==> config.mk <==
export PLATFORM = asap7
export DESIGN_NAME = alu_unit_flat
export DESIGN_NICKNAME = d
export VERILOG_FILES = /design/src/rtl/alu_unit_if.sv /design/src/rtl/alu_unit.sv /design/src/flat_wrapper.sv
export SDC_FILE = /design/constraint.sdc
export NUM_CORES = 1
export LEC_CHECK = 0
export BUFFER_PORTS_ARGS = -buffer_cell BUFx3_ASAP7_75t_R
export CELL_PAD_IN_SITES_DETAIL_PLACEMENT = 1
export CELL_PAD_IN_SITES_GLOBAL_PLACEMENT = 1
export CORE_MARGIN = 1.5
export CORE_UTILIZATION = 49
export CORNER = BC
export DETAILED_ROUTE_END_ITERATION = 10
export PLACE_DENSITY_LB_ADDON = 0.25
export SLEW_MARGIN = 25
export SYNTH_ARGS = -nofsm -noshare
export SYNTH_HDL_FRONTEND = slang
export SYNTH_SLANG_ARGS = --single-unit
==> constraint.sdc <==
# times in ps, capacitances in fF
create_clock -name clk -period 540 [get_ports clk]
set_input_delay 54 -clock clk [delete_from_list [all_inputs] [get_ports clk]]
set_output_delay 54 -clock clk [all_outputs]
set_load 2 [all_outputs]
==> src/rtl/alu_unit_if.sv <==
// Execute-stage ALU bus: enable, operands and opcode in; registered result and
// signed-overflow flag out.
interface alu_unit_if #(
    parameter int WIDTH = 32
);
    logic             en;
    logic [WIDTH-1:0] A;
    logic [WIDTH-1:0] B;
    logic [3:0]       Op;
    logic [WIDTH-1:0] C;
    logic             Over;

    modport master (
        output en, A, B, Op,
        input  C, Over
    );

    modport slave (
        input  en, A, B, Op,
        output C, Over
    );
endinterface

==> src/rtl/alu_unit.sv <==
// 32-bit MIPS-style execute-stage ALU: 16 operations, one register stage for the
// result and the signed-overflow flag, clock enable for pipeline stalls.
module alu_unit #(
    parameter int WIDTH = 32
) (
    input  logic      clk,
    input  logic      reset,
    alu_unit_if.slave bus
);

    typedef enum logic [3:0] {
        OP_ADD   = 4'b0000,
        OP_SUB   = 4'b0001,
        OP_AND   = 4'b0010,
        OP_OR    = 4'b0011,
        OP_XOR   = 4'b0100,
        OP_NOR   = 4'b0101,
        OP_SLTU  = 4'b0110,
        OP_SLT   = 4'b0111,
        OP_SLL   = 4'b1000,
        OP_SRL   = 4'b1001,
        OP_SRA   = 4'b1010,
        OP_LUI   = 4'b1011,
        OP_ADDU  = 4'b1100,
        OP_SUBU  = 4'b1101,
        OP_PASSB = 4'b1110,
        OP_RSVD  = 4'b1111
    } op_e;

    op_e op;
    assign op = op_e'(bus.Op);

    // One shared adder serves add, subtract and both set-less-than compares.
    logic             use_sub;
    logic [WIDTH-1:0] b_eff;
    logic [WIDTH:0]   sum_ext;
    logic [WIDTH-1:0] sum;
    logic             carry_out;
    logic             add_ovf;
    logic             lt_unsigned;
    logic             lt_signed;

    always_comb begin
        use_sub = 1'b0;
        if (op inside {OP_SUB, OP_SUBU, OP_SLT, OP_SLTU})
            use_sub = 1'b1;
    end

    assign b_eff     = use_sub ? ~bus.B : bus.B;
    assign sum_ext   = {1'b0, bus.A} + {1'b0, b_eff} + {{WIDTH{1'b0}}, use_sub};
    assign sum       = sum_ext[WIDTH-1:0];
    assign carry_out = sum_ext[WIDTH];

    assign add_ovf     = (bus.A[WIDTH-1] == b_eff[WIDTH-1]) &&
                         (sum[WIDTH-1] != bus.A[WIDTH-1]);
    assign lt_unsigned = ~carry_out;
    assign lt_signed   = sum[WIDTH-1] ^ add_ovf;

    // Right barrel shifter; left shifts reuse it by bit-reversing in and out.
    logic [4:0]       shamt;
    logic             shift_left;
    logic             fill;
    logic [WIDTH-1:0] sh_s0;
    logic [WIDTH-1:0] sh_s1;
    logic [WIDTH-1:0] sh_s2;
    logic [WIDTH-1:0] sh_s3;
    logic [WIDTH-1:0] sh_s4;
    logic [WIDTH-1:0] sh_s5;
    logic [WIDTH-1:0] sh_out;

    assign shamt      = bus.A[4:0];
    assign shift_left = (op == OP_SLL);
    assign fill       = (op == OP_SRA) && bus.B[WIDTH-1];

    assign sh_s0  = shift_left ? {<<{bus.B}} : bus.B;
    assign sh_s1  = shamt[0] ? {fill, sh_s0[WIDTH-1:1]}          : sh_s0;
    assign sh_s2  = shamt[1] ? {{2{fill}}, sh_s1[WIDTH-1:2]}     : sh_s1;
    assign sh_s3  = shamt[2] ? {{4{fill}}, sh_s2[WIDTH-1:4]}     : sh_s2;
    assign sh_s4  = shamt[3] ? {{8{fill}}, sh_s3[WIDTH-1:8]}     : sh_s3;
    assign sh_s5  = shamt[4] ? {{16{fill}}, sh_s4[WIDTH-1:16]}   : sh_s4;
    assign sh_out = shift_left ? {<<{sh_s5}} : sh_s5;

    logic [WIDTH-1:0] result;
    logic             ovf;

    always_comb begin
        result = '0;
        ovf    = 1'b0;
        case (op)
            OP_ADD: begin
                result = sum;
                ovf    = add_ovf;
            end
            OP_SUB: begin
                result = sum;
                ovf    = add_ovf;
            end
            OP_AND:   result = bus.A & bus.B;
            OP_OR:    result = bus.A | bus.B;
            OP_XOR:   result = bus.A ^ bus.B;
            OP_NOR:   result = ~(bus.A | bus.B);
            OP_SLTU:  result = {{(WIDTH-1){1'b0}}, lt_unsigned};
            OP_SLT:   result = {{(WIDTH-1){1'b0}}, lt_signed};
            OP_SLL:   result = sh_out;
            OP_SRL:   result = sh_out;
            OP_SRA:   result = sh_out;
            OP_LUI:   result = {bus.B[15:0], 16'h0000};
            OP_ADDU:  result = sum;
            OP_SUBU:  result = sum;
            OP_PASSB: result = bus.B;
            OP_RSVD:  result = '0;
            default:  result = '0;
        endcase
    end

    always_ff @(posedge clk or posedge reset) begin
        if (reset) begin
            bus.C    <= '0;
            bus.Over <= 1'b0;
        end else if (bus.en) begin
            bus.C    <= result;
            bus.Over <= ovf;
        end
    end

endmodule

==> src/flat_wrapper.sv <==
// flat-port wrapper written by rule: the top's interface ports become plain ports
module alu_unit_flat 
#(
    parameter int WIDTH = 32
)
  (clk, reset, bus_en, bus_A, bus_B, bus_Op, bus_C, bus_Over);
  alu_unit_if #(.WIDTH(WIDTH)) bus_i ();
  input  logic clk;
  input  logic reset;
  input wire logic [$bits(bus_i.en)-1:0] bus_en;
  input wire logic [$bits(bus_i.A)-1:0] bus_A;
  input wire logic [$bits(bus_i.B)-1:0] bus_B;
  input wire logic [$bits(bus_i.Op)-1:0] bus_Op;
  output wire logic [$bits(bus_i.C)-1:0] bus_C;
  output wire logic [$bits(bus_i.Over)-1:0] bus_Over;
  assign bus_i.en = bus_en;
  assign bus_i.A = bus_A;
  assign bus_i.B = bus_B;
  assign bus_i.Op = bus_Op;
  assign bus_C = bus_i.C;
  assign bus_Over = bus_i.Over;
  alu_unit #(.WIDTH(WIDTH)) u_core (.clk(clk), .reset(reset), .bus(bus_i));
endmodule
==> impl_metrics.csv, run 1 <==
group,metric,value,unit
routing,dr_total_vias,15500,
clock_tree,htreeDepth,2,
pwr,power.switching,360,uW
synthesis,synthFlopType,"DFFASRHQNx1",
pwr,switching_share,45.8,%
pwr,cell_internal_pwr,425,uW
placement,gp_congestion,0.662,
global_routing,grt_overflow_total,0,
clock_tree,clk_latency,41,ps
finish,area_growth,2.80,%
synthesis,synthArstFlopShare,100,%
synthesis,synth_cell_types,51,
placement,placed_cell_area,169,um2
clock_tree,max-clock-path-buffers,2,
clock_tree,cts-root-buf,"BUFx4",
pwr,clock_power_share,8.9,%
floorplan,dieArea,455,um2
routing,wirelength,5530,um
setup_path,reg2reg_slack,402,ps
setup_path,required,577,ps
routing,drc_errors,0,
setup_path,cpLargestDelayFamily,"compound AO/OA/AOI/OAI gates",
timing,period_share,82.8,%
finish,design_area,169,um2
timing,setup_violations,0,
clock_tree,cts.sinks,33,
timing,worst_pin_slew,210,ps
pwr,p_seq_share,13.3,%
setup_path,crit_type,"input port to flop",
timing,drv_slew,0,
worst_hold_path,hold_class,"flop to flop",
setup_path,crit_path_max_fanout,40,
timing,worst_slack,93.1,ps
global_routing,grt_start_max_net_pins,63,
timing,skew,0,ps
synthesis,postSynthCellCount,1462,
pwr,p_comb_share,77.8,%
global_routing,grtUsageTotal,13.9,%
run,max_cap_viol_count,0,
clock_tree,cts_buffers,5,
placement,portBuffers,103,
pwr,leakagePower,0.103,uW
setup_path,crit_arrival,484,ps
status,status,"finished clean",
pwr,ir_worst_vdd,1.38,mV
timing,fmax,2240,MHz
finish,fin_nets,1535,
synthesis,ys_warn_count,1,
timing,hold_viol,0,
setup_path,end_kind,"flop",
timing,fin_crit,447,ps
routing,vias_per_cell,9.68,
global_routing,grt_pass1_wl,7970,um
placement,dp_hpwl,4270,um
clock_tree,cts_resized,0,
routing,antenna_left,0,
floorplan,fp.dieW,21.3,um
setup_path,crit_buf_inv,2,
routing,dr.pass1.iters,5,
floorplan,initial_utilization,49.8,%
setup_path,cp_slowest_cell,"AND3x2",
setup_path,max_stage_delay,52,ps
routing,m2_length,1880,um
floorplan,core,331,um2
global_routing,first_global_vias,13200,
floorplan,row_count,67,
synthesis,ys_seq_area_share,7.59,%
synthesis,synth_seq_cells,33,
finish,num_antenna_cells,0,
routing,wl_per_cell,3.46,um
setup_path,crit_path_cell_trace,"BUFx3 -> NOR2x1 -> AND3x2 -> BUFx3 -> AND3x1 -> OR5x1 -> OA31x2 -> AOI221x1 -> OA221x2 -> OA31x2 -> OA211x2 -> OR3x1 -> OA211x2",
floorplan,die-height,21.3,um
routing,drt-initial-drc-count,480,
timing,slew_headroom,34.4,%
routing,dr_wl_m4,931,um
synthesis,syn_area,165,um2
clock_tree,cts_setup_buffers,0,
synthesis,synth_top_area_share,8.37,%
synthesis,synth_largest_area_cell,"XNOR2x2",
timing,finalSetupTns,0,ps
finish,layout_commonest_cell,"AO21x1",
clock_tree,clkTransAtPathRegs,17,ps
routing,route.m3.wl,2600,um
synthesis,avgSynthCellArea,0.113,um2
finish,drive_gt1_share,39.8,%
finish,final_cell_mix,"AO21x1, BUFx3, INVx1",
synthesis,synthTopCellsByArea,"XNOR2x2, AO21x1, DFFASRHQNx1",
floorplan,io_pins,104,
clock_tree,cts_hold_buf,0,
clock_tree,cts_tree,"built",
placement,pre_cts_ws,51.2,ps
pwr,power_density,4630,nW/um2
setup_path,start_kind,"input port",
timing,rsz0062_at_grt,"false",
## sequential cells by signal, indices dropped and copies added (netlist names)
signal and flops:
u_core.bus.Over 1, u_core.bus.C 32
## area by class of cell
type                    count  area, um2
multi-input cells        1164        135
fillers                  2488        162
well taps                 134       3.91
inverters                 105       4.64
clock buffers               6      0.685
flip-flops and latches     33       12.5
clock inverters             2      0.160
tie cells                  33       1.44
repair buffers            121       10.6
## worst paths after layout
path	to	cells after the start	from
min in group asynchronous	u_core.bus.C[25]$_DFFE_PP0P_	2	reset
max in group asynchronous	u_core.bus.C[20]$_DFFE_PP0P_	2	reset
worst max register to register	u_core.bus.C[26]$_DFFE_PP0P_	4	u_core.bus.C[26]$_DFFE_PP0P_
worst min register to register	u_core.bus.Over$_DFFE_PP0P_	1	u_core.bus.Over$_DFFE_PP0P_
worst max-delay path	u_core.bus.C[27]$_DFFE_PP0P_	13	bus_Op[3]
worst min-delay path	u_core.bus.Over$_DFFE_PP0P_	1	u_core.bus.Over$_DFFE_PP0P_
## layer usage
layer	global-route usage (%)	vias to the layer above
M1	-	5439
M2	33.4	8519
M3	27.5	1393
M4	4.71	123
M5	1.80	2
M6	0	0
M7	0	-
## synth_stat cells (17+ instances only)
cell,number
OA21x2,93
AOI21x1,31
AND3x1,49
XNOR2x2,86
OAI21x1,52
AND4x1,44
OA211x2,43
NOR2x1,33
AO32x1,47
BUFx2,142
AO21x1,145
OA22x2,21
NAND2x1,88
INVx1,102
OR3x1,71
OR2x2,27
AO211x2,37
AO221x1,71
DFFASRHQNx1,33
AO22x1,17
AND2x2,80
## metrics by stage
step                      total power, uW  hold slack (ps)  utilization (%)  std cells
after floorplan                       609             36.2                -       1494
after CTS                             779             39.2             51.2       1598
final                                 785             38.9             51.2       1598
after global routing                  806             40.1             51.2       1598
after detailed placement              710             39.0             50.9       1590
after global placement                704             37.7             50.9       1590
## power groups by stage
stage	Clock, uW	Combinational (uW)	Sequential, uW
after floorplan	0	505	105
after global placement	0	598	106
after detailed placement	0	604	106
after CTS	69.6	605	104
after global routing	72.1	629	105
final	69.9	611	104
## cell families after synthesis
group | share of synthesized area (%)
AO/OA/AOI/OAI | 46.4
AND/OR/NAND/NOR | 24.5
buffers and inverters | 10.2
XOR/XNOR | 9.94
flip-flops | 7.59
adder cells (fa/ha/maj) | 1.32
other | 0.0265
(Power assumes the default switching activity.)
==> run 2: changes to the inputs <==
CORE_UTILIZATION = 44   (was 49)
clock period = 400 ps   (was 540 ps; I/O delays follow)
==> impl_metrics.csv, run 2 (synthesis gave the netlist of run 1 again) <==
group,metric,value,unit
status,status,"finished clean",
finish,reg_top3,"u_core.bus.C (32), u_core.bus.Over (1)",
timing,fin_crit,360,ps
routing,drt-initial-drc-count,539,
global_routing,grt_start_max_net_pins,63,
timing,slew_headroom,33.4,%
clock_tree,htreeDepth,2,
clock_tree,clkTransAtPathRegs,15,ps
worst_hold_path,hold_class,"input port to flop",
setup_path,required,428,ps
routing,dr.pass1.iters,4,
global_routing,grt_pass1_wl,8180,um
setup_path,cp_slowest_cell,"AO32x2",
pwr,finalPower,1090,uW
finish,layout_commonest_cell,"AO21x1",
routing,wirelength,5650,um
pwr,leakagePower,0.106,uW
finish,top_register,"u_core.bus.C",
global_routing,grtUsageTotal,12.9,%
floorplan,dieArea,500,um2
finish,fin_nets,1557,
global_routing,grt_overflow_total,0,
timing,setup_violations,0,
timing,fmax,2780,MHz
clock_tree,cts_buffers,5,
setup_path,endpoint,"u_core.bus.C[14]$_DFFE_PP0P_",
run,max_cap_viol_count,0,
finish,area_growth,4.49,%
floorplan,row_count,71,
timing,rsz0062_at_grt,"false",
clock_tree,cts_setup_buffers,0,
finish,final_cells,1628,
pwr,power_density,6320,nW/um2
clock_tree,clk_latency,42,ps
finish,final_cell_mix,"AO21x1, BUFx3, INVx1",
setup_path,start_kind,"input port",
setup_path,crit_arrival,388,ps
timing,hold_viol,0,
floorplan,die-height,22.4,um
routing,wl_per_cell,3.47,um
floorplan,io_pins,104,
routing,drc_errors,0,
clock_tree,max-clock-path-buffers,2,
clock_tree,cts-root-buf,"BUFx4",
setup_path,end_kind,"flop",
pwr,ir_worst_vdd,2.13,mV
setup_path,crit_type,"input port to flop",
clock_tree,cts_hold_buf,0,
setup_path,startpoint,"bus_Op[2]",
placement,gp_congestion,0.633,
setup_path,crit_path_max_fanout,8,
floorplan,fp.dieW,22.4,um
floorplan,core,371,um2
placement,portBuffers,103,
routing,dr_total_vias,15600,
setup_path,max_stage_delay,31,ps
setup_path,reg2reg_slack,269,ps
clock_tree,cts.sinks,33,
placement,dp_cells,1620,
global_routing,first_global_vias,13400,
timing,skew,0,ps
finish,drive_gt1_share,40.8,%
timing,worst_pin_slew,213,ps
timing,period_share,90.0,%
finish,num_antenna_cells,0,
finish,largest_register_ffs,32,
timing,drv_slew,0,
clock_tree,cts_tree,"built",
clock_tree,cts_resized,0,
placement,dp_hpwl,4460,um
setup_path,reg2regPathDepth,4,
routing,antenna_left,0,
finish,fill_cells,2617,
routing,vias_per_cell,9.59,
setup_path,r2r-end,"u_core.bus.C[26]$_DFFE_PP0P_",
setup_path,reg2reg_from,"u_core.bus.C[26]$_DFFE_PP0P_",
setup_path,crit_path_cell_trace,"BUFx3 -> AND2x4 -> AO32x2 -> OR2x2 -> OAI21x1 -> FAx1 -> NAND2x1 -> AND3x1 -> AOI221x1 -> AND3x1 -> NAND3x1 -> AO21x2 -> BUFx3 -> AOI21x1 -> OR2x2 -> XNOR2x2 -> AO221x1 -> OA21x2",
floorplan,initial_utilization,44.5,%
-- run 2: changes by cell type in the layout (fill, tap and decap cells not counted) --
cell	change
BUFx3	+15
BUFx6f	+7
BUFx12	+2
AO21x1	-1
AO21x2	+1
BUFx2	+1
BUFx8	-1
INVx3	-1
INVx4	-1
-- run 2: worst min path at each step --
stage	from	to	cells past startpoint
detailed placement	u_core.bus.Over$_DFFE_PP0P_	u_core.bus.Over$_DFFE_PP0P_	1
CTS	bus_A[31]	u_core.bus.Over$_DFFE_PP0P_	4
global route	bus_A[31]	u_core.bus.Over$_DFFE_PP0P_	4
floorplan	u_core.bus.Over$_DFFE_PP0P_	u_core.bus.Over$_DFFE_PP0P_	1
global placement	u_core.bus.Over$_DFFE_PP0P_	u_core.bus.Over$_DFFE_PP0P_	1
finish	bus_A[31]	u_core.bus.Over$_DFFE_PP0P_	4
-- run 2: final cells by class --
| type | instances | area, um2 | share of cell area (%) |
|---|---|---|---|
| multi-input cells | 1164 | 135 | 78.7 |
| tie cells | 33 | 1.44 | 0.838 |
| well taps | 142 | 4.14 | 2.40 |
| inverters | 105 | 4.64 | 2.69 |
| flip-flops and latches | 33 | 12.5 | 7.27 |
| repair buffers | 143 | 12.9 | 7.50 |
| clock buffers | 8 | 1.05 | 0.610 |
-- run 2: metrics by stage --
| step | TNS (ps) | area [um2] | setup WS [ps] | util (%) | hold slack, ps |
|---|---|---|---|---|---|
| floorplan | -155 | 167 | -29.2 | - | 36.2 |
| global placement | 0 | 171 | 6.91 | 46.2 | 37.8 |
| detailed placement | 0 | 171 | 1.63 | 46.2 | 37.8 |
| CTS | 0 | 172 | 44.2 | 46.5 | 26.1 |
| global route | 0 | 172 | 29.9 | 46.5 | 28.4 |
| finish | 0 | 172 | 40.1 | 46.5 | 27.6 |
-- run 2: power breakdown --
part           switching (uW)  internal [uW]  total (uW)
logic                     431            405         836
clock network            45.1           66.6         112
registers                9.22            132         141
total                     485            603        1090
-- run 2: critical path: cells and delay by family --
kind / cells / cell delay (ps)
AOI/OAI and AO/OA: 7 / 124
xor gates and xnor gates: 1 / 21
adders and majority gates: 1 / 23
buffers and inverters: 2 / 32
and+or+nand+nor: 7 / 144
-- run 2: layer usage --
metal  vias up  GRT usage [%]  wire length (um)
M1        5483              -                 -
M6           0              0                 4
M5           4           1.69               125
M4         130           3.62               809
M3        1259           25.4              2630
M7           -              0                 0
M2        8733           31.9              2080
==> run 3: changes to the inputs <==
ABC_AREA = 1   (was not set)
CORE_UTILIZATION = 43   (was 44)
CTS_CLUSTER_DIAMETER = 40   (was not set)
PLACE_DENSITY = 0.8   (was not set)
PLACE_DENSITY_LB_ADDON = not set   (was 0.25)
==> impl_metrics.csv, run 3 <==
group,metric,value,unit
status,status,"finished clean",
synthesis,synthTopCellsByArea,"AOI21x1, NAND2x1, OAI21x1",
placement,pre_cts_ws,29.0,ps
timing,setup_violations,0,
timing,rsz0062_at_grt,"false",
floorplan,core,414,um2
timing,drv_slew,0,
routing,wl_per_cell,3.13,um
finish,layout_commonest_cell,"AOI21x1",
clock_tree,htreeDepth,2,
synthesis,postSynthCellCount,1764,
global_routing,grt_pass1_wl,8950,um
synthesis,synthFlopType,"DFFASRHQNx1",
clock_tree,clkTransAtPathRegs,16,ps
finish,fill_cells,3089,
finish,final_cell_mix,"AOI21x1, NAND2x1, OAI21x1",
timing,fmax,2970,MHz
synthesis,ys_seq_area_share,6.90,%
setup_path,crit_buf_inv,4,
timing,hold_viol,0,
setup_path,crit_path_max_fanout,25,
synthesis,synth_comb_area_leader,"compound AO/OA/AOI/OAI gates",
synthesis,syn_area,181,um2
timing,worst_pin_slew,221,ps
clock_tree,cts.sinks,33,
floorplan,initial_utilization,43.7,%
clock_tree,cts_resized,0,
synthesis,yosys.area_share.simple,33.9,%
synthesis,synth_compound_area_share,46.3,%
floorplan,die-height,23.5,um
placement,gp_congestion,0.669,
synthesis,synth_top_area_share,19.3,%
synthesis,synth_xor_xnor_area_share,2.69,%
setup_path,start_kind,"input port",
clock_tree,cts-root-buf,"BUFx4",
pwr,finalPower,1160,uW
floorplan,fp.dieW,23.5,um
routing,route.m3.wl,3050,um
floorplan,io_pins,104,
routing,drc_errors,0,
setup_path,cpLargestDelayFamily,"simple AND/OR/NAND/NOR gates",
setup_path,cp_slowest_cell,"XOR2x2",
synthesis,avgSynthCellArea,0.103,um2
timing,worst_slack,63.2,ps
routing,wirelength,6190,um
setup_path,crit_path_cell_trace,"BUFx3 -> INVx3 -> NAND2x2 -> NOR2x2 -> INVx6 -> NAND2x2 -> BUFx6f -> XOR2x2 -> NAND2x1 -> NAND2x1 -> NOR2x1 -> NAND2x1 -> NOR2x1 -> AND2x2 -> NAND2x2 -> NAND2x1 -> NAND2x1 -> NAND3x1 -> AOI21x1",
pwr,ir_worst_vdd,1.81,mV
routing,dr_total_vias,16500,
synthesis,synth_top_cells_by_count,"AOI21x1, NAND2x1, OAI21x1",
routing,dr.pass1.iters,4,
clock_tree,cts_buffers,5,
worst_hold_path,hold_class,"flop to flop",
global_routing,grtUsageTotal,13.0,%
setup_path,crit_arrival,365,ps
routing,vias_per_cell,8.35,
finish,area_growth,5.39,%
setup_path,crit_type,"input port to flop",
synthesis,synth_seq_cells,33,
timing,fin_crit,337,ps
synthesis,ys_warn_count,1,
finish,num_antenna_cells,0,
floorplan,row_count,75,
clock_tree,clk_latency,42,ps
routing,dr_wl_m4,863,um
global_routing,grt_overflow_total,0,
routing,antenna_left,0,
run,max_cap_viol_count,0,
finish,top_register,"u_core.bus.C",
timing,skew,0,ps
placement,portBuffers,103,
clock_tree,cts_hold_buf,0,
finish,reg_top3,"u_core.bus.C (32), u_core.bus.Over (1)",
synthesis,synthArstFlopShare,100,%
finish,drive_gt1_share,18.6,%
timing,slew_headroom,31.0,%
global_routing,grt_start_max_net_pins,58,
pwr,leakagePower,0.110,uW
synthesis,synth_cell_types,42,
finish,final_core_util,46.1,%
synthesis,synth_largest_area_cell,"AOI21x1",
setup_path,end_kind,"flop",
routing,drt-initial-drc-count,278,
synthesis,yosysMostFrequentCell,"AOI21x1",
setup_path,crit_top_cell,"NAND2x1",
placement,dp_hpwl,5270,um
clock_tree,cts_tree,"built",
finish,largest_register_ffs,32,
timing,finalSetupTns,0,ps
setup_path,max_stage_delay,35,ps
finish,fin_nets,1897,
timing,period_share,84.2,%
clock_tree,max-clock-path-buffers,2,
floorplan,dieArea,554,um2
setup_path,required,428,ps
routing,m2_length,2180,um
global_routing,first_global_vias,14600,
synthesis,synth_fa_ha_area_share,0.330,%
clock_tree,cts_setup_buffers,0,
pwr,power_density,6070,nW/um2
[run 3: cell count changes after synthesis, sizes merged, moves of 48 or more]
cell,delta
AOI21,+269
BUF,-48
OAI21,+166
AO221,-72
XNOR2,-86
OR3,-69
INV,+92
NOR2,+160
NAND2,+232
AO21,-56
[run 3: report_power, final]
part	switching (uW)	internal [uW]
Sequential	6.80	134
Combinational	609	313
Clock	46.1	49.3
Total	662	496
[run 3: kinds of logic (layout without fill, tap and decap cells)]
logic type	after synthesis	count (layout)
compound gates	743	743
xor+xnor	30	30
fa+ha+maj	4	4
buf+inv	308	338
flops	33	33
other cells	1	33
simple gates	645	645
[run 3: metal layers]
metal	global-route usage, %	vias up	part of all wire [%]
M1	-	6024	-
M2	31.0	9197	35
M3	27.0	1187	49
M4	3.31	84	14
M5	1.32	0	1.7
M6	0	0	0
M7	0	-	0
[run 3: final cells by class]
class,instances,area [um2],share of cell area (%)
clock inverters,2,0.146,0.0763
multi-input cells,1422,151,79.0
clock buffers,6,0.744,0.389
tie cells,33,1.44,0.756
inverters,197,8.82,4.62
flip-flops and latches,33,12.5,6.55
well taps,150,4.37,2.29
repair buffers,133,12.0,6.31
[run 3: final timing paths]
| kind | start | to | slack, ps | cells past startpoint |
|---|---|---|---|---|
| worst min register to register | u_core.bus.C[3]$_DFFE_PP0P_ | u_core.bus.C[3]$_DFFE_PP0P_ | 41 | 1 |
| worst max-delay path | bus_Op[3] | u_core.bus.C[26]$_DFFE_PP0P_ | 63 | 19 |
| max in group asynchronous | reset | u_core.bus.C[1]$_DFFE_PP0P_ | 315 | 2 |
| worst min-delay path | u_core.bus.C[3]$_DFFE_PP0P_ | u_core.bus.C[3]$_DFFE_PP0P_ | 41 | 1 |
| min in group asynchronous | reset | u_core.bus.C[27]$_DFFE_PP0P_ | 52 | 2 |
| worst max register to register | u_core.bus.C[0]$_DFFE_PP0P_ | u_core.bus.C[0]$_DFFE_PP0P_ | 306 | 3 |
[run 3: per-stage QoR]
step | instance area, um2 | hold WS [ps] | std cells
final | 191 | 40.9 | 1976
after global routing | 191 | 41.3 | 1976
after CTS | 191 | 37.7 | 1976
after detailed placement | 190 | 40.8 | 1968
after global placement | 190 | 40.6 | 1968
after floorplan | 183 | 37.4 | 1796
